$ cat src/rtl/spi_xfer_arbiter_pkg.sv
// Shared definitions for the SPI transfer arbiter: FSM encoding, byte width
// and width helpers used to size indices and the shared cycle counter.
package spi_pkg;

   localparam int SPI_W = 8;

   localparam logic [2:0] ST_IDLE  = 3'd0;
   localparam logic [2:0] ST_SETUP = 3'd1;
   localparam logic [2:0] ST_START = 3'd2;
   localparam logic [2:0] ST_BUSY  = 3'd3;
   localparam logic [2:0] ST_DONE  = 3'd4;
   localparam logic [2:0] ST_GAP   = 3'd5;

   function automatic int idx_w(input int n);
      return (n < 2) ? 1 : $clog2(n);
   endfunction

   // One counter serves SETUP, BUSY and GAP, so size it for the longest phase.
   function automatic int cnt_w(input int timeout, input int setup, input int gap);
      int m;
      m = timeout;
      if (setup > m) m = setup;
      if (gap > m) m = gap;
      return (m < 2) ? 1 : $clog2(m);
   endfunction

endpackage

$ cat src/rtl/spi_xfer_arbiter_rr.sv
// Combinational round-robin pick: first set request at or after ptr, wrapping.
// Produces the winner index and its one-hot form.
module spi_rr_arbiter
   import spi_pkg::*;
#(
   parameter int N_REQ = 4,
   parameter int IDX_W = idx_w(N_REQ)
) (
   input  logic [N_REQ-1:0] req,
   input  logic [IDX_W-1:0] ptr,
   output logic             any,
   output logic [IDX_W-1:0] idx,
   output logic [N_REQ-1:0] onehot
);

   always_comb begin
      int cand;
      logic [IDX_W-1:0] cand_idx;
      any      = 1'b0;
      idx      = '0;
      cand     = 0;
      cand_idx = '0;
      for (int o = 0; o < N_REQ; o++) begin
         cand = int'(ptr) + o;
         if (cand >= N_REQ) cand = cand - N_REQ;
         cand_idx = IDX_W'(cand);
         if (!any && req[cand_idx]) begin
            any = 1'b1;
            idx = cand_idx;
         end
      end
   end

   genvar gi;
   generate
      for (gi = 0; gi < N_REQ; gi++) begin : g_onehot
         assign onehot[gi] = any && (idx == IDX_W'(gi));
      end
   endgenerate

endmodule

$ cat src/rtl/spi_xfer_arbiter.sv
// Shares one SPI master between N_REQ requesters: round-robin grant, mode/data
// setup, start pulse, completion or timeout, response pulse and CS gap.
module spi_xfer_arbiter
   import spi_pkg::*;
#(
   parameter int N_REQ     = 4,
   parameter int SETUP_CYC = 2,
   parameter int GAP_CYC   = 2,
   parameter int TIMEOUT   = 64
) (
   input  logic                   clk,
   input  logic                   rst,
   input  logic [N_REQ-1:0]       req,
   input  logic [SPI_W*N_REQ-1:0] req_data,
   input  logic [N_REQ-1:0]       req_ckp,
   input  logic [N_REQ-1:0]       req_cph,
   output logic [N_REQ-1:0]       gnt,
   output logic [N_REQ-1:0]       rsp_valid,
   output logic                   rsp_err,
   output logic [SPI_W-1:0]       rsp_data,
   output logic [N_REQ-1:0]       cs_sel,
   output logic                   spi_strt,
   output logic [SPI_W-1:0]       spi_data_in,
   output logic                   spi_ckp,
   output logic                   spi_cph,
   input  logic                   spi_done,
   input  logic [SPI_W-1:0]       spi_rx_data
);

   localparam int IDX_W = idx_w(N_REQ);
   localparam int CNT_W = cnt_w(TIMEOUT, SETUP_CYC, GAP_CYC);

   logic [2:0]       state_reg, state_next;
   logic [CNT_W-1:0] cnt_reg, cnt_next;
   logic [IDX_W-1:0] ptr_reg;
   logic [IDX_W-1:0] win_idx_reg;
   logic [N_REQ-1:0] win_oh_reg;
   logic [SPI_W-1:0] tx_reg, rx_reg;
   logic             ckp_reg, cph_reg, err_reg;

   logic             pick_any;
   logic [IDX_W-1:0] pick_idx;
   logic [N_REQ-1:0] pick_oh;

   spi_rr_arbiter #(.N_REQ(N_REQ), .IDX_W(IDX_W)) u_rr (
      .req    (req),
      .ptr    (ptr_reg),
      .any    (pick_any),
      .idx    (pick_idx),
      .onehot (pick_oh)
   );

   always_ff @(posedge clk) begin
      if (rst) begin
         state_reg   <= ST_IDLE;
         cnt_reg     <= '0;
         ptr_reg     <= '0;
         win_idx_reg <= '0;
         win_oh_reg  <= '0;
         tx_reg      <= '0;
         rx_reg      <= '0;
         ckp_reg     <= 1'b0;
         cph_reg     <= 1'b0;
         err_reg     <= 1'b0;
      end else begin
         state_reg <= state_next;
         cnt_reg   <= cnt_next;
         case (state_reg)
            ST_IDLE: if (pick_any) begin
               win_idx_reg <= pick_idx;
               win_oh_reg  <= pick_oh;
               tx_reg      <= req_data[pick_idx*SPI_W +: SPI_W];
               ckp_reg     <= req_ckp[pick_idx];
               cph_reg     <= req_cph[pick_idx];
            end
            // A done pulse on the final timeout cycle still counts as success.
            ST_BUSY: if (spi_done) begin
               rx_reg  <= spi_rx_data;
               err_reg <= 1'b0;
            end else if (cnt_reg == CNT_W'(TIMEOUT - 1)) begin
               rx_reg  <= '0;
               err_reg <= 1'b1;
            end
            ST_DONE: ptr_reg <= (win_idx_reg == IDX_W'(N_REQ - 1)) ? '0 : win_idx_reg + IDX_W'(1);
            default: ;
         endcase
      end
   end

   always_comb begin
      state_next = state_reg;
      case (state_reg)
         ST_IDLE:  if (pick_any) state_next = ST_SETUP;
         ST_SETUP: if (cnt_reg == CNT_W'(SETUP_CYC - 1)) state_next = ST_START;
         ST_START: state_next = ST_BUSY;
         ST_BUSY:  if (spi_done || cnt_reg == CNT_W'(TIMEOUT - 1)) state_next = ST_DONE;
         ST_DONE:  state_next = ST_GAP;
         ST_GAP:   if (cnt_reg == CNT_W'(GAP_CYC - 1)) state_next = ST_IDLE;
         default:  state_next = ST_IDLE;
      endcase
      // Counter restarts on every state change and counts cycles spent in the state.
      cnt_next = '0;
      if (state_next == state_reg && state_reg != ST_IDLE) cnt_next = cnt_reg + CNT_W'(1);
   end

   always_comb begin
      logic in_xfer;
      in_xfer = (state_reg == ST_SETUP) || (state_reg == ST_START) ||
                (state_reg == ST_BUSY)  || (state_reg == ST_DONE);
      gnt         = in_xfer ? win_oh_reg : '0;
      cs_sel      = in_xfer ? win_oh_reg : '0;
      spi_strt    = (state_reg == ST_START);
      rsp_valid   = (state_reg == ST_DONE) ? win_oh_reg : '0;
      rsp_err     = (state_reg == ST_DONE) && err_reg;
      rsp_data    = (state_reg == ST_DONE) ? rx_reg : '0;
      spi_data_in = tx_reg;
      spi_ckp     = ckp_reg;
      spi_cph     = cph_reg;
   end

endmodule
$ cat config.mk
export PLATFORM = ihp-sg13g2
export DESIGN_NAME = spi_xfer_arbiter
export DESIGN_NICKNAME = d
export VERILOG_FILES = /design/src/rtl/spi_xfer_arbiter_pkg.sv /design/src/rtl/spi_xfer_arbiter_rr.sv /design/src/rtl/spi_xfer_arbiter.sv
export SDC_FILE = /design/constraint.sdc
export NUM_CORES = 1
export LEC_CHECK = 0
export ABC_AREA = 1
export ABC_CLOCK_PERIOD_IN_PS = 3100
export BUFFER_PORTS_ARGS = -buffer_cell sg13g2_buf_2
export CAP_MARGIN = 20
export CELL_PAD_IN_SITES_DETAIL_PLACEMENT = 0
export CELL_PAD_IN_SITES_GLOBAL_PLACEMENT = 1
export CORE_ASPECT_RATIO = 1.5
export CORE_MARGIN = 20
export CORE_UTILIZATION = 42
export DETAILED_ROUTE_END_ITERATION = 16
export GPL_ROUTABILITY_DRIVEN = 0
export GPL_TIMING_DRIVEN = 0
export PLACE_DENSITY = 0.86
export RECOVER_POWER = 50
export REMOVE_ABC_BUFFERS = 1
export SYNTH_ARGS = -nofsm -noshare
export SYNTH_HDL_FRONTEND = slang
export SYNTH_HIERARCHICAL = 1
export SYNTH_SLANG_ARGS = --single-unit
$ cat constraint.sdc
create_clock -name clk -period 3.1 [get_ports clk]
set_clock_uncertainty 0.15 [all_clocks]
set_input_delay 0.155 -clock clk [delete_from_list [all_inputs] [get_ports clk]]
set_output_delay 0.155 -clock clk [all_outputs]
set_load 0.02 [all_outputs]
# ---- Word level (Yosys, flattened, before mapping)
# Index checks and enable logic that the tools add are counted.
dict set report totals {
  regBits 36
  inputBits 55
  out_inout_bits 32
}
dict set report op_classes {
  addsub 9
  magnitude_cmp 9
  eq_ne 12
  shift 1
  muxes 37
  n_bitwise 1
  n_reduce_logical 23
}
# op n
set op_table {}
lappend op_table {{$shiftx 32x6->8} 1}
lappend op_table {{$mux 8} 3}
lappend op_table {{$mux 2} 9}
lappend op_table {{$pmux 3 s6} 1}
lappend op_table {{$lt 2x3->1 const B} 5}
lappend op_table {{$bmux 1 s2} 6}
lappend op_table {{$mux 1} 12}
lappend op_table {{$mux 3} 4}
lappend op_table {{$ge 3x3->1 const B} 3}
lappend op_table {{$logic_and 1x1->1} 9}
lappend op_table {{$mux 4} 2}
lappend op_table {{$sub 2x1->2 const B} 4}
lappend op_table {{$add 2x2->3 const B} 2}
lappend op_table {{$add 6x1->6 const B} 1}
lappend op_table {{$eq 2x2->1 const B} 3}
lappend op_table {{$eq 3x2->1 const B} 2}
lappend op_table {{$eq 3x3->1 const B} 2}
lappend op_table {{$eq 6x1->1 const B} 1}
lappend op_table {{$eq 6x6->1 const B} 1}
lappend op_table {{$logic_or 1x1->1} 4}
lappend op_table {{$reduce_and 2->1} 2}
lappend op_table {{$add 2x1->3 const B} 1}
lappend op_table {{$eq 3x1->1 const B} 1}
lappend op_table {{$eq 3x3->1} 1}
lappend op_table {{other kinds (10)} 12}

# ---- Logic depth before layout (Yosys ltp)
# Gate-level depths: netlist (run 1).
dict set report logic_depth {
  word_depth 20
  depth_mapped 17
  depth_no_buf 14
}

# ---- By module
# Netlist (run 1), hierarchy kept.
# module n_inst cells_per_inst area_per_inst_um2 seq_area_each_um2
set modules_own_cells {}
lappend modules_own_cells {spi_xfer_arbiter 1 248 3626.5 1763.6}
lappend modules_own_cells {spi_rr_arbiter 1 63 566.1 0.0}

# ---- Worst setup path before layout (run 1)
# No wires, ideal clock.
dict set report synth_timing {
  kind {register to register}
  startpoint {register ptr_reg[0]}
  endpoint {register ckp_reg, in the netlist spi_ckp}
  t_arrival_ns 1.516
  path_slack_ns 1.308
  stages_incl_launch_ff 15
  cell_sequence {dfrbpq_1 > buf_16 > inv_8 > nand2_1 > nand2_2 > nand2_2 > nand2_2 > o21ai_1 > nand2_2 > inv_1 > buf_1 > buf_1 > mux2_1 > a22oi_1 > a21oi_1}
}
dict set report synth_between {
  elab_chain_len 16
  word_cells_on_any_way 40
  cone_classes {add/sub (7); order compare (4); mux (22); reduce/logical (7)}
}
# item line
set synth_lines {}
lappend synth_lines {{start, declared} spi_xfer_arbiter.sv:35} ;# logic [IDX_W-1:0] ptr_reg;
lappend synth_lines {{start signal, assigned} spi_xfer_arbiter.sv:84} ;# ST_DONE: ptr_reg <= (win_idx_reg == IDX_W'(N_REQ - 1)) ? '0 : win_idx_reg + IDX_W'(1);
lappend synth_lines {{branches (longest 13 deep; another with $add 2x1->3)} n/a}
lappend synth_lines {{$mux 2 *} spi_xfer_arbiter_rr.sv:27} ;# if (!any && req[cand_idx]) begin
lappend synth_lines {{net pick_idx[0]} spi_xfer_arbiter.sv:42} ;# logic [IDX_W-1:0] pick_idx;
lappend synth_lines {{$bmux 1 s2 *} spi_xfer_arbiter.sv:73} ;# ckp_reg <= req_ckp[pick_idx];
lappend synth_lines {{$mux 1 (not written as such) *} spi_xfer_arbiter.sv:73}
lappend synth_lines {{end signal, assigned} spi_xfer_arbiter.sv:73}
lappend synth_lines {{end, declared} spi_xfer_arbiter.sv:39} ;# logic ckp_reg, cph_reg, err_reg;
# Mark *: on every way through the listed nets, which the timed path passes. The select of a mux whose other input is x is not followed.
# A chain may end at the register's enable or synchronous reset.

# ---- Final worst setup path (run 1)
dict set report layout_timing {
  startpoint {register ptr_reg[0]}
  endpoint {register cph_reg, in the netlist spi_cph}
}
dict set report layout_between {
  elab_chain_len 16
  word_cells_on_any_way 40
  cone_classes {add/sub (7); order compare (4); mux (22); reduce/logical (7)}
}
# item line
set layout_lines {}
lappend layout_lines {{branches (longest 13 deep; another with $add 2x1->3)} n/a}
lappend layout_lines {{$mux 2 *} spi_xfer_arbiter_rr.sv:27}
lappend layout_lines {{net pick_idx[0]} spi_xfer_arbiter.sv:42}
lappend layout_lines {{$bmux 1 s2 *} spi_xfer_arbiter.sv:74} ;# cph_reg <= req_cph[pick_idx];
lappend layout_lines {{$mux 1 (not written as such) *} spi_xfer_arbiter.sv:74}
lappend layout_lines {{end signal, assigned} spi_xfer_arbiter.sv:74}
lappend layout_lines {{end, declared} spi_xfer_arbiter.sv:39}
# Marks and branches as above.

==> impl.org, run 1 <==
** STA
- Measured against its own limit, the worst slew margin works out to 89.5%.
- At the pin with the least slew margin, the transition time is 0.262 ns.
- Finish-stage setup viols :: 0
- Fmax :: 459 MHz
- Final critical-path required period :: 2.18 ns
- Unrepaired setup endpoints after global routing :: no
- Portion of the clock cycle consumed by the worst path in the final layout :: 70.2%
- Number of max-fanout violations in the final report :: 0
- The number of hold violations in the final report is 0.
- Fin Setup TNS :: 0 ns
- The final-report max-slew violation count was 0.

** CTS
- CTS resizes :: 0
- Root Buffer Master :: sg13g2_buf_4
- The clock tree synthesis step divided the H-tree into 3 levels.
- After clock tree synthesis, the setup repair step added 0 buffers.
- The number of hold buffers added after CTS was 9.
- TritonCTS built the clock tree.
- The clock passes through at most 2 buffers.
- The clock drives 36 sinks.
- Insertion delay to the later sink of the worst-skew pair :: 0.22 ns
- Number of buffers inserted during clock tree synthesis :: 9
- Clock slew at the register clock pins of the worst setup and hold paths :: 0.04 ns

** Logic synthesis
- Post-synth design cell area :: 0.00419 mm²
- During synthesis, Yosys emitted a total of 4 warnings.
- Among all flip-flop cells after synthesis, the most frequent one is sg13g2_dfrbpq_1.
- Synth Area per Inst :: 13.5 µm²
- Number of storage elements in the synthesis netlist :: 36
- Share of cell area taken by muxes after synthesis :: 4.33%
- After synthesis, the largest area contributor takes up 42.1% of total cell area.
- The synthesized netlist devotes 17.4% of its cell area to compound gates.
- Combinational family with the most area after synthesis :: simple AND/OR/NAND/NOR gates
- After synthesis, flip-flops and latches occupy 42.1% of the total area.
- Simple-Gate Fraction of Synth Area :: 23.5%
- In this run, distinct cell masters in the synthesized netlist total 25.
- The cell count after synthesis came out at 311.
- Cell type with the highest aggregate area in the netlist :: sg13g2_dfrbpq_1
- Yosys attributes the largest share of cell area to sg13g2_dfrbpq_1 42%, sg13g2_a21oi_1 8.2%, sg13g2_nor2_1 6.6%, sg13g2_o21ai_1 6.1%, sg13g2_inv_1 5.5%.
- The synthesized netlist devotes 2.42% of its cell area to XOR and XNOR gates.

** Setup path
- On the worst path, the slowest cell contributes a delay of 0.26 ns.
- Slowest stage cell, crit path :: sg13g2_dfrbpq_1
- In this run the critical register-to-register path is launched from ptr_reg[0]$_SDFFE_PP0P_.
- The worst register-to-register path ends at spi_cph$_SDFFE_PP0P_.
- Data arrives at the worst endpoint at 2.13 ns.
- Highest fanout seen on the critical path :: 8
- Kind of start point of the critical path :: flip-flop
- Worst Reg2Reg Path Length in Cells :: 14
- Reg2reg setup slack :: 0.92 ns
- Traced cell by cell, the critical path runs through buf_1, xnor2_1, nor2_1, nor2_1, nand2_1, nand3_1, nand2_2, inv_1, buf_1, buf_1, buf_1, mux2_1, a21oi_1, a21oi_1.
- The worst setup path is captured at a flip-flop.
- The critical path in this run is classified as reg -> reg.
- STA puts the critical path data required time at 3.05 ns.
- Cell mode on critical path :: sg13g2_buf_1

** Place
- After detailed placement, the design holds a cell count of 439.
- Input and output buffers added on the ports amount to 86.
- Once detailed placement completed, the half-perimeter wirelength came to 7920 µm.

** Global route
- For this run the aggregate overflow at the end of global routing stands at 0.
- The first global-routing pass estimated 14900 µm of wire.
- Largest net degree at the start of global routing :: 9
- The number of antenna violations at the first check in global routing was 0.
- The via count of the first global-routing pass came to 2395.
- Global routing used 6.95% of the available tracks across all layers.

** Worst hold path
- Hold path startpoint :: rst
- The worst hold path terminates at rx_reg[1]$_SDFFE_PP0P_.
- Worst Hold Depth :: 3
- Class of the tightest hold or removal check :: in -> reg

** Die
- Initial Util :: 44.1%
- The die is 122 µm wide.
- From bottom edge to top edge, the die measures 162 µm.
- The core region is 0.00951 mm².
- Tap cell count :: 0
- For this design the top-level I/O count stands at 87.
- Number of rows created at floorplan :: 31
- The die covers 0.0197 mm².

** Power and ir drop
- Leakage :: 272 nW
- Pwr per Cell Area :: 231 mW/mm²
- VDD sags by at most 3.47 mV.

** Routing
- Dividing the detail-routed wire length by the instance count gives 20.9 µm.
- Residual antenna-violating net count after detailed routing :: 0
- Before antenna repair, the detailed router went through 4 iterations.
- Vias after detailed routing :: 2394
- In the routed layout, each cell is associated on average with a via count of 5.19.
- Number of DRC violations after detailed routing :: 0
- Summed over all layers, the routed wires come to 9610 µm.
- In this run, the number of DRC markers left after iteration 0 of detailed routing was 100.

** Cells and area
- Final Net Count :: 514
- Fraction of layout instances using a drive strength above 1 :: 18.7%
- Excluding fillers, the count of instances in the completed layout stands at 461.
- Relative to the synthesized area, the layout overhead comes to 30.6%.
- Diodes inserted :: 0

** Status
- Run status :: finished clean

** Flow run
- Max-capacitance violation count :: 0
[synth_stat cells (all sizes together) (6+ instances only)]
cell type,count
o21ai,28
a21oi,38
mux2,10
nand2,39
nand2b,6
nor2b,11
a22oi,12
nor3,11
inv,46
buf,16
nand3,7
nor2,40
dfrbpq,36
[report_power, final]
group	total [W]	internal, W	switching (W)
logic	0.000320	0.000124	0.000196
clock network	0.000216	0.000110	0.000106
registers	0.000730	0.000709	0.0000207
total	0.00127	0.000943	0.000323
[worst max path at each step]
stage / start / end / slack (ns) / depth (start not counted)
global placement: ptr_reg[0]$_SDFFE_PP0P_ / spi_data_in[2]$_SDFFE_PP0P_ / 0.93 / 11
detailed placement: ptr_reg[0]$_SDFFE_PP0P_ / spi_cph$_SDFFE_PP0P_ / 0.92 / 14
CTS: ptr_reg[0]$_SDFFE_PP0P_ / spi_cph$_SDFFE_PP0P_ / 0.90 / 14
floorplan: ptr_reg[0]$_SDFFE_PP0P_ / spi_ckp$_SDFFE_PP0P_ / 1.28 / 9
global route: ptr_reg[0]$_SDFFE_PP0P_ / spi_data_in[4]$_SDFFE_PP0P_ / 0.72 / 14
finish: ptr_reg[0]$_SDFFE_PP0P_ / spi_cph$_SDFFE_PP0P_ / 0.92 / 14
[area by class of cell]
class	count	area, µm²
fillers	583	4030
multi-input cells	212	1980
flip-flops and latches	36	1760
repair buffers	118	1050
inverters	46	269
tie cells	36	261
clock buffers	9	131
clock inverters	4	21.8
[placed cells by master, fill, tap and decap left out]
cell and n:
sg13g2_nand2_1 28, sg13g2_nand2_2 11, sg13g2_xor2_1 2, sg13g2_tiehi 36
sg13g2_a22oi_1 12, sg13g2_nor2b_2 1, sg13g2_nand3_1 7, sg13g2_nor2b_1 10
sg13g2_buf_2 59, sg13g2_a21oi_1 38, sg13g2_nor2_2 2, sg13g2_nor3_1 11
sg13g2_nand2b_1 6, sg13g2_nand4_1 2, sg13g2_mux2_1 10, sg13g2_and2_1 1
sg13g2_o21ai_1 28, sg13g2_buf_1 50, sg13g2_nor2_1 38, sg13g2_inv_2 3
sg13g2_inv_8 1, sg13g2_inv_1 46, sg13g2_buf_4 9, sg13g2_dlygate4sd3_1 9
sg13g2_dfrbpq_1 36, sg13g2_xnor2_1 5
[metal layers]
layer	part of all wire, %	wire length [µm]	global-route usage [%]
Metal2	55	5260	17.9
Metal3	42	4040	10.6
Metal4	3.2	306	0
Metal5	0	0	0
[cell families after synthesis]
kind of cell,Yosys count
and+or+nand+nor,117
AOI/OAI and AO/OA,78
buffers and inverters,62
DFF,36
muxes,10
xor gates and xnor gates,7
other,1
[per-stage QoR]
| stage | hold WS (ns) | util [%] | total power [W] | setup slack (ns) | cell area, µm² |
|---|---|---|---|---|---|
| finish | 0.0354 | 57.6 | 0.00127 | 0.923 | 5480 |
| global route | 0.0227 | 57.6 | 0.00133 | 0.719 | 5480 |
| CTS | 0.0250 | 58.3 | 0.00129 | 0.904 | 5540 |
| detailed placement | 0.143 | 55.1 | 0.00106 | 0.919 | 5240 |
| global placement | 0.138 | 53.4 | 0.00104 | 0.929 | 5070 |
| floorplan | 0.0577 | - | 0.000935 | 1.28 | 4290 |
[worst max-delay path, delay by kind of cell, from the launching register on]
| family | cells | cell delay [ns] |
|---|---|---|
| flip-flops | 1 | 0.26 |
| XOR/XNOR | 1 | 0.18 |
| buffers and inverters | 5 | 0.75 |
| multiplexers | 1 | 0.20 |
| AO/OA/AOI/OAI | 2 | 0.16 |
| AND/OR/NAND/NOR | 5 | 0.37 |
Note: power is estimated with default switching activity, not from simulation.
==> run 2: changes to the inputs <==
- ABC_CLOCK_PERIOD_IN_PS: 3100 -> 1800
- CORE_UTILIZATION: 42 -> 35
- PLACE_DENSITY: 0.86 -> 0.76
- clock period: 3.1 -> 1.8 ns (I/O delays scaled with it)
==> run 2 against run 1 <==
  * Critical path depth is the same
  * Global-route usage shrank 0.68 points
  * Worst setup slack lost 0.80 ns
  * Critical endpoint is now cnt_reg[5]$_SDFF_PP0_
  * Highest routed layer unchanged
==> impl.org, run 2 (synthesis results as in run 1) <==
** Worst hold path
- The number of stages on the worst hold path is 5 (was 3).
- Class of the tightest hold or removal check :: in -> reg (unchanged)
- Hold Path Sink :: spi_cph$_SDFFE_PP0P_ (was rx_reg[1]$_SDFFE_PP0P_)
- Hold path startpoint :: req_cph[2] (was rst)

** CTS
- Insertion delay to the later sink of the worst-skew pair :: 0.22 ns (about the same)
- The number of clock sinks came to 36 (unchanged).
- The maximum number of buffers from clock root to sink is 2 (unchanged).
- The clock root buffer is sg13g2_buf_4 (unchanged).
- Clock tree from TritonCTS :: done (unchanged)
- Clock slew at the register clock pins of the worst setup and hold paths :: 0.04 ns (about the same)
- Number of buffers inserted during clock tree synthesis :: 9 (unchanged)
- The number of levels the H-tree was split into was 3 (unchanged).

** Cells and area
- Layout Area Growth over Synthesis :: 39.0% (was 30.6%)
- # fillers :: 732 (was 583)
- The final net count came to 530 (was 514).
- Fraction of layout instances using a drive strength above 1 :: 23.3% (was 18.7%)
- Diodes inserted :: 0 (unchanged)
- Commonest non-fill, non-tap cells in the layout: 67 x sg13g2_buf_2, 44 x sg13g2_inv_1, 40 x sg13g2_buf_1 (was 59 x sg13g2_buf_2, 50 x sg13g2_buf_1, 46 x sg13g2_inv_1).
- Most common cell after layout, fill and taps aside :: sg13g2_buf_2 (unchanged)

** Place
- The detailed-placement wirelength estimate came to 8000 µm (was 7920 µm).
- The total of buffers placed on input and output ports came to 86 (unchanged).

** STA
- Final critical-path required period :: 1.68 ns (was 2.18 ns)
- The post-route clock period utilization was 93.3% (was 70.2%).
- Number of pins exceeding their max-slew limit in the final report :: 0 (unchanged)
- The relative slew slack came to 89.6% (was 89.5%).
- Finish-stage setup viols :: 0 (unchanged)
- The achievable frequency came to 595 MHz (was 459 MHz).
- The number of max-fanout violations in the final report was 0 (unchanged).
- Fin Setup TNS :: 0 ns (unchanged)
- Count of endpoints failing hold in the final timing report :: 0 (unchanged)
- Transition time of the tightest slew-check pin :: 0.262 ns (about the same)

** Die
- Number of top-level pins :: 87 (unchanged)
- The number of cell rows came to 34 (was 31).
- Die Outline Area :: 0.0225 mm² (was 0.0197 mm²)
- Std-Cell Core Area :: 0.0114 mm² (was 0.00951 mm²)
- The initial core utilization was 36.7% (was 44.1%).
- Chip Width :: 129 µm (was 122 µm)
- The number of well taps was 0 (unchanged).
- DIE HEIGHT :: 174 µm (was 162 µm)

** Power and ir drop
- The power density over cell area is 384 mW/mm² (was 231 mW/mm²).
- The sum of internal, switching and leakage power came to 0.00224 W (was 0.00127 W).
- Worst IR Drop VDD :: 6.94 mV (was 3.47 mV)
- The static leakage was 369 nW (was 272 nW).

** Routing
- The total number of vias came to 2426 (was 2394).
- The number of detailed-routing iterations run before antenna repair came to 4 (unchanged).
- Drt via density :: 5.09 (was 5.19)
- The initial detailed-routing violation count was 80 (was 100).
- Final routed wirelength across all metal layers :: 10100 µm (was 9610 µm)
- The post-detailed-route count of antenna-violating nets is 0 (unchanged).
- Number of DRC violations after detailed routing :: 0 (unchanged)
- Wire length per cell after detailed routing :: 21.1 µm (was 20.9 µm)

** Global route
- Via count of the first global-routing pass :: 2463 (was 2395)
- Largest net degree at the start of global routing :: 9 (unchanged)
- Antenna violations before repair :: 0 (unchanged)
- The overflow left after global routing was 0 (unchanged).
- The first-pass GRT wire length was 15600 µm (was 14900 µm).
- Overall fraction of global-route tracks in use :: 6.26% (was 6.95%)

** Setup path
- The cell repeated most along the worst path is sg13g2_nand2_1 (was sg13g2_buf_1).
- Ordered list of cells on the worst path: buf_8, inv_8, nand2_1, nand2_2, nor2_1, nand2_2, nand2_1, buf_4, nand2_1, nor2_1, nand3_1, nand2_1, nand2_2, nor3_1 (was buf_1, xnor2_1, nor2_1, nor2_1, nand2_1, nand3_1, nand2_2, inv_1, buf_1, buf_1, buf_1, mux2_1, a21oi_1, a21oi_1).
- Signal arrival time at the worst endpoint :: 1.62 ns (was 2.13 ns)
- Kind of end point of the critical path :: flip-flop (unchanged)
- Kind of start point of the critical path :: flip-flop (unchanged)
- The delay of the slowest critical-path stage was 0.21 ns (was 0.26 ns).
- Req. time, crit path :: 1.73 ns (was 3.05 ns)
- The number of cells on the worst reg-to-reg path was 14 (unchanged).
- Worst setup path class :: reg -> reg (unchanged)
- Source of the worst register-to-register timing path :: ptr_reg[0]$_SDFFE_PP0P_ (unchanged)
- Highest fanout seen on the critical path :: 8 (unchanged)
- Reg2reg setup slack :: 0.12 ns (was 0.92 ns)
- Capture point of the worst reg-to-reg path :: cnt_reg[5]$_SDFF_PP0_ (was spi_cph$_SDFFE_PP0P_)
- Slowest stage cell, crit path :: sg13g2_dfrbpq_2 (was sg13g2_dfrbpq_1)

** Status
- Run status: finished clean (unchanged).

** Flow run
- Max-capacitance violation count :: 0 (unchanged)
==> run 2: routing by layer <==
layer / vias up / GRT usage [%] / wire length, µm / share of wire (%)
Metal5: - / 0 / 0 / 0
Metal2: 1045 / 16.2 / 5800 / 58
Metal1: 1335 / - / - / -
Metal4: 0 / 0.0600 / 164 / 1.6
Metal3: 46 / 9.37 / 4100 / 41
==> run 2: metrics by stage <==
step	area [µm²]	std cells	setup WS, ns	hold WS, ns	utilization [%]
global placement	5070	416	-0.409	0.135	44.5
CTS	5750	470	0.0381	0.00362	50.4
finish	5830	477	0.120	0.00667	51.1
floorplan	4290	330	-0.0181	-0.00728	-
detailed placement	5240	439	-0.416	0.140	45.9
global route	5830	477	-0.0112	0.0109	51.1
==> run 2: report_power, final <==
group / internal [W] / switching [W] / total, W
Sequential: 0.00122 / 0.0000377 / 0.00126
Clock: 0.000190 / 0.000188 / 0.000378
Combinational: 0.000253 / 0.000351 / 0.000605
==> run 2: layout make-up <==
cell class	count	area, µm²	share of cell area (%)
Clock buffer	9	131	2.24
Clock inverter	4	21.8	0.373
Inverter	46	279	4.79
Multi-Input combinational cell	212	2010	34.5
Sequential cell	36	1770	30.3
Tie cell	36	261	4.48
Timing Repair Buffer	134	1360	23.3
==> run 2: critical path: cells and delay by family (launching register included) <==
| family | cells | cell delay (ns) |
|---|---|---|
| flip-flops | 1 | 0.21 |
| buffers and inverters | 3 | 0.23 |
| AND/OR/NAND/NOR | 11 | 0.95 |
==> run 2: repair_timing <==
item | 4_1_cts | 5_1_grt
endpoints found under the hold margin | 15 | 0
pin swaps | 1 | 3
gates resized for setup | 18 | 11
setup buffers | 1 | 7
endpoints found under the setup margin | 19 | 21
hold buffers | 19 | 0
==> run 2: worst max-delay path by stage <==
stage / from / endpoint / slack (ns)
floorplan: ptr_reg[0]$_SDFFE_PP0P_ / spi_ckp$_SDFFE_PP0P_ / -0.02
CTS: ptr_reg[0]$_SDFFE_PP0P_ / spi_data_in[0]$_SDFFE_PP0P_ / 0.04
global route: ptr_reg[0]$_SDFFE_PP0P_ / spi_data_in[0]$_SDFFE_PP0P_ / -0.01
global placement: ptr_reg[0]$_SDFFE_PP0P_ / spi_data_in[5]$_SDFFE_PP0P_ / -0.41
detailed placement: ptr_reg[0]$_SDFFE_PP0P_ / spi_data_in[0]$_SDFFE_PP0P_ / -0.42
finish: ptr_reg[0]$_SDFFE_PP0P_ / cnt_reg[5]$_SDFF_PP0_ / 0.12
==> run 3: changes to the inputs <==
- MAX_ROUTING_LAYER: default -> Metal4
==> run 3 against run 2 <==
  * Global-route usage rose by 2.4 points
  * Sequential share of layout area is the same
  * Register-to-register slack barely moved
  * Die area did not move
  * Power shrank 0.19%
  * Utilization is the same
  * Sequential power is essentially flat
  * Clock power is essentially flat
  * Via count decreased by 0.78%
==> impl.org, run 3 (synthesis results as in run 1) <==
** CTS
- The number of clock sinks is 36 (unchanged).
- Number of buffers inserted during clock tree synthesis :: 9 (unchanged)
- The maximum number of buffers from clock root to sink was 2 (unchanged).
- The clock root buffer is sg13g2_buf_4 (unchanged).
- The clock-pin transition on the worst setup and hold timing paths is 0.04 ns (about the same).
- The source-to-sink clock delay at the later pin of the worst-skew pair came to 0.22 ns (about the same).
- H-tree depth :: 3 (unchanged)
- Clock tree from TritonCTS :: done (unchanged)

** Cells and area
- Diodes inserted :: 0 (unchanged)
- Commonest non-fill, non-tap cells in the layout :: 67 x sg13g2_buf_2, 44 x sg13g2_inv_1, 40 x sg13g2_buf_1 (unchanged)
- The fraction of layout cells with a size suffix above 1 came to 23.3% (unchanged).
- Layout Area Growth over Synthesis :: 39.0% (unchanged)
- Final Net Count :: 530 (unchanged)
- Non-filler cells, final :: 477 (unchanged)
- Most common cell after layout, fill and taps aside :: sg13g2_buf_2 (unchanged)

** STA
- The number of max-fanout violations in the final report came to 0 (unchanged).
- The number of hold violations in the final report was 0 (unchanged).
- The final-report max-slew violation count was 0 (unchanged).
- Portion of the clock cycle consumed by the worst path in the final layout :: 93.0% (was 93.3%)
- Transition time of the tightest slew-check pin :: 0.261 ns (was 0.262 ns)
- Final critical-path required period :: 1.67 ns (was 1.68 ns)
- The setup slack of the critical path after layout is 0.126 ns (was 0.120 ns).
- Finish-stage setup viols :: 0 (unchanged)
- Worst-case headroom to the max-slew limit :: 89.6% (about the same)
- The achievable frequency came to 597 MHz (was 595 MHz).

** Setup path
- The critical path capture point was cnt_reg[5]$_SDFF_PP0_ (unchanged).
- Kind of start point of the critical path :: flip-flop (unchanged)
- Launch point of the critical path :: ptr_reg[0]$_SDFFE_PP0P_ (unchanged)
- Highest fanout seen on the critical path :: 8 (unchanged)
- Signal arrival time at the worst endpoint :: 1.61 ns (was 1.62 ns)
- Worst Reg2Reg Path Length in Cells :: 14 (unchanged)
- The sort of element at the end of the critical path is a flip-flop (unchanged).
- Req. time, crit path :: 1.73 ns (about the same)
- Worst setup path class :: reg -> reg (unchanged)
- Reg2reg setup slack :: 0.13 ns (was 0.12 ns)
- The reg-to-reg critical path endpoint is cnt_reg[5]$_SDFF_PP0_ (unchanged).
- Source of the worst register-to-register timing path :: ptr_reg[0]$_SDFFE_PP0P_ (unchanged)

** Die
- The placeable core region is 0.0114 mm² (unchanged).
- Chip Width :: 129 µm (unchanged)
- Number of top-level pins :: 87 (unchanged)
- The number of well taps was 0 (unchanged).
- The die outline height came to 174 µm (unchanged).
- The initial core utilization was 36.7% (unchanged).
- The number of cell rows came to 34 (unchanged).
- Die Outline Area :: 0.0225 mm² (unchanged)

** Routing
- The number of detailed-routing iterations run before antenna repair is 4 (unchanged).
- Metal4 WL :: 251 µm (was 164 µm)
- Wire length per cell after detailed routing :: 21.0 µm (was 21.1 µm)
- Final routed wirelength across all metal layers :: 10000 µm (was 10100 µm)
- The initial detailed-routing violation count is 77 (was 80).
- Total length of routed Metal3 wires :: 4100 µm (about the same)
- Number of DRC violations after detailed routing :: 0 (unchanged)
- The number of vias per cell after detailed routing came to 5.05 (was 5.09).
- The Metal2 wire length was 5670 µm (was 5800 µm).
- Residual antenna-violating net count after detailed routing :: 0 (unchanged)
- The total number of vias came to 2407 (was 2426).

** Global route
- The first-pass GRT wire length is 15600 µm (about the same).
- Antenna violations before repair :: 0 (unchanged)
- Global route overflow :: 0 (unchanged)
- Overall fraction of global-route tracks in use :: 8.64% (was 6.26%)
- Largest net degree at the start of global routing :: 9 (unchanged)
- Via count of the first global-routing pass :: 2476 (was 2463)

** Place
- The total of buffers placed on input and output ports was 86 (unchanged).
- Sum of net half-perimeters after detailed placement :: 8000 µm (unchanged)
- The cell count after placement is 439 (unchanged).
- The minimum setup slack after placement came to -0.416 ns (unchanged).

** Power and ir drop
- Power Total :: 0.00224 W (about the same)
- The power density over cell area is 384 mW/mm² (about the same).
- The static leakage was 369 nW (unchanged).
- Worst IR Drop VDD :: 6.97 mV (was 6.94 mV)

** Worst hold path
- The classification of the worst-slack hold path was in -> reg (unchanged).

** Flow run
- Max-capacitance violation count :: 0 (unchanged)

** Status
- Run status :: finished clean (unchanged)
==> run 3: how the worst min path moves through the flow <==
stage	start	end	slack (ns)	cells past startpoint
floorplan	rst	state_reg[2]$_SDFF_PP0_	-0.007	1
global placement	err_reg$_SDFFE_PP0P_	err_reg$_SDFFE_PP0P_	0.13	2
detailed placement	spi_rx_data[1]	rx_reg[1]$_SDFFE_PP0P_	0.14	3
CTS	req_cph[2]	spi_cph$_SDFFE_PP0P_	0.004	5
global route	req_cph[2]	spi_cph$_SDFFE_PP0P_	0.009	5
finish	req_cph[2]	spi_cph$_SDFFE_PP0P_	0.008	5
==> run 3: per-layer routing <==
metal	vias up	GRT usage [%]	share of wire (%)
Metal1	1332	-	-
Metal2	1030	16.3	57
Metal3	45	9.35	41
Metal4	0	0.0600	2.5
Metal5	-	-	0
==> run 3: power breakdown <==
part	switching, W	internal (W)
registers	0.0000377	0.00122
logic	0.000350	0.000253
clock network	0.000185	0.000190
==> run 3: repair_timing <==
item / 4_1_cts / 5_1_grt
setup buffers: 1 / 7
hold endpoints to repair: 15 / 0
endpoints found under the setup margin: 19 / 21
hold buffers: 19 / 0
resized for setup: 18 / 11
pin swaps: 1 / 3
==> run 3: critical path, cell delays in order (launching register included) <==
cell and delay, ns:
sg13g2_dfrbpq_2 0.21, sg13g2_buf_8 0.08, sg13g2_inv_8 0.03, sg13g2_nand2_1 0.04, sg13g2_nand2_2 0.07, sg13g2_nor2_1 0.12, sg13g2_nand2_2 0.10, sg13g2_nand2_1 0.06
sg13g2_buf_4 0.12, sg13g2_nand2_1 0.06, sg13g2_nor2_1 0.11, sg13g2_nand3_1 0.12, sg13g2_nand2_1 0.07, sg13g2_nand2_2 0.10, sg13g2_nor3_1 0.10
==> run 3: area by class of cell <==
cell class                      count  area, µm²
Tie cell                           36        261
Clock buffer                        9        131
Sequential cell                    36       1770
Multi-Input combinational cell    212       2010
Fill cell                         732       5580
Inverter                           46        279
Clock inverter                      4       21.8
Timing Repair Buffer              134       1360
==> run 3: metrics by stage <==
stage | utilization, % | TNS [ns] | hold WS [ns] | area (µm²)
global placement | 44.5 | -4.31 | 0.135 | 5070
CTS | 50.4 | 0 | 0.00362 | 5750
finish | 51.1 | 0 | 0.00781 | 5830
floorplan | - | -0.126 | -0.00728 | 4290
global route | 51.1 | -0.0223 | 0.00914 | 5830
detailed placement | 45.9 | -4.30 | 0.140 | 5240
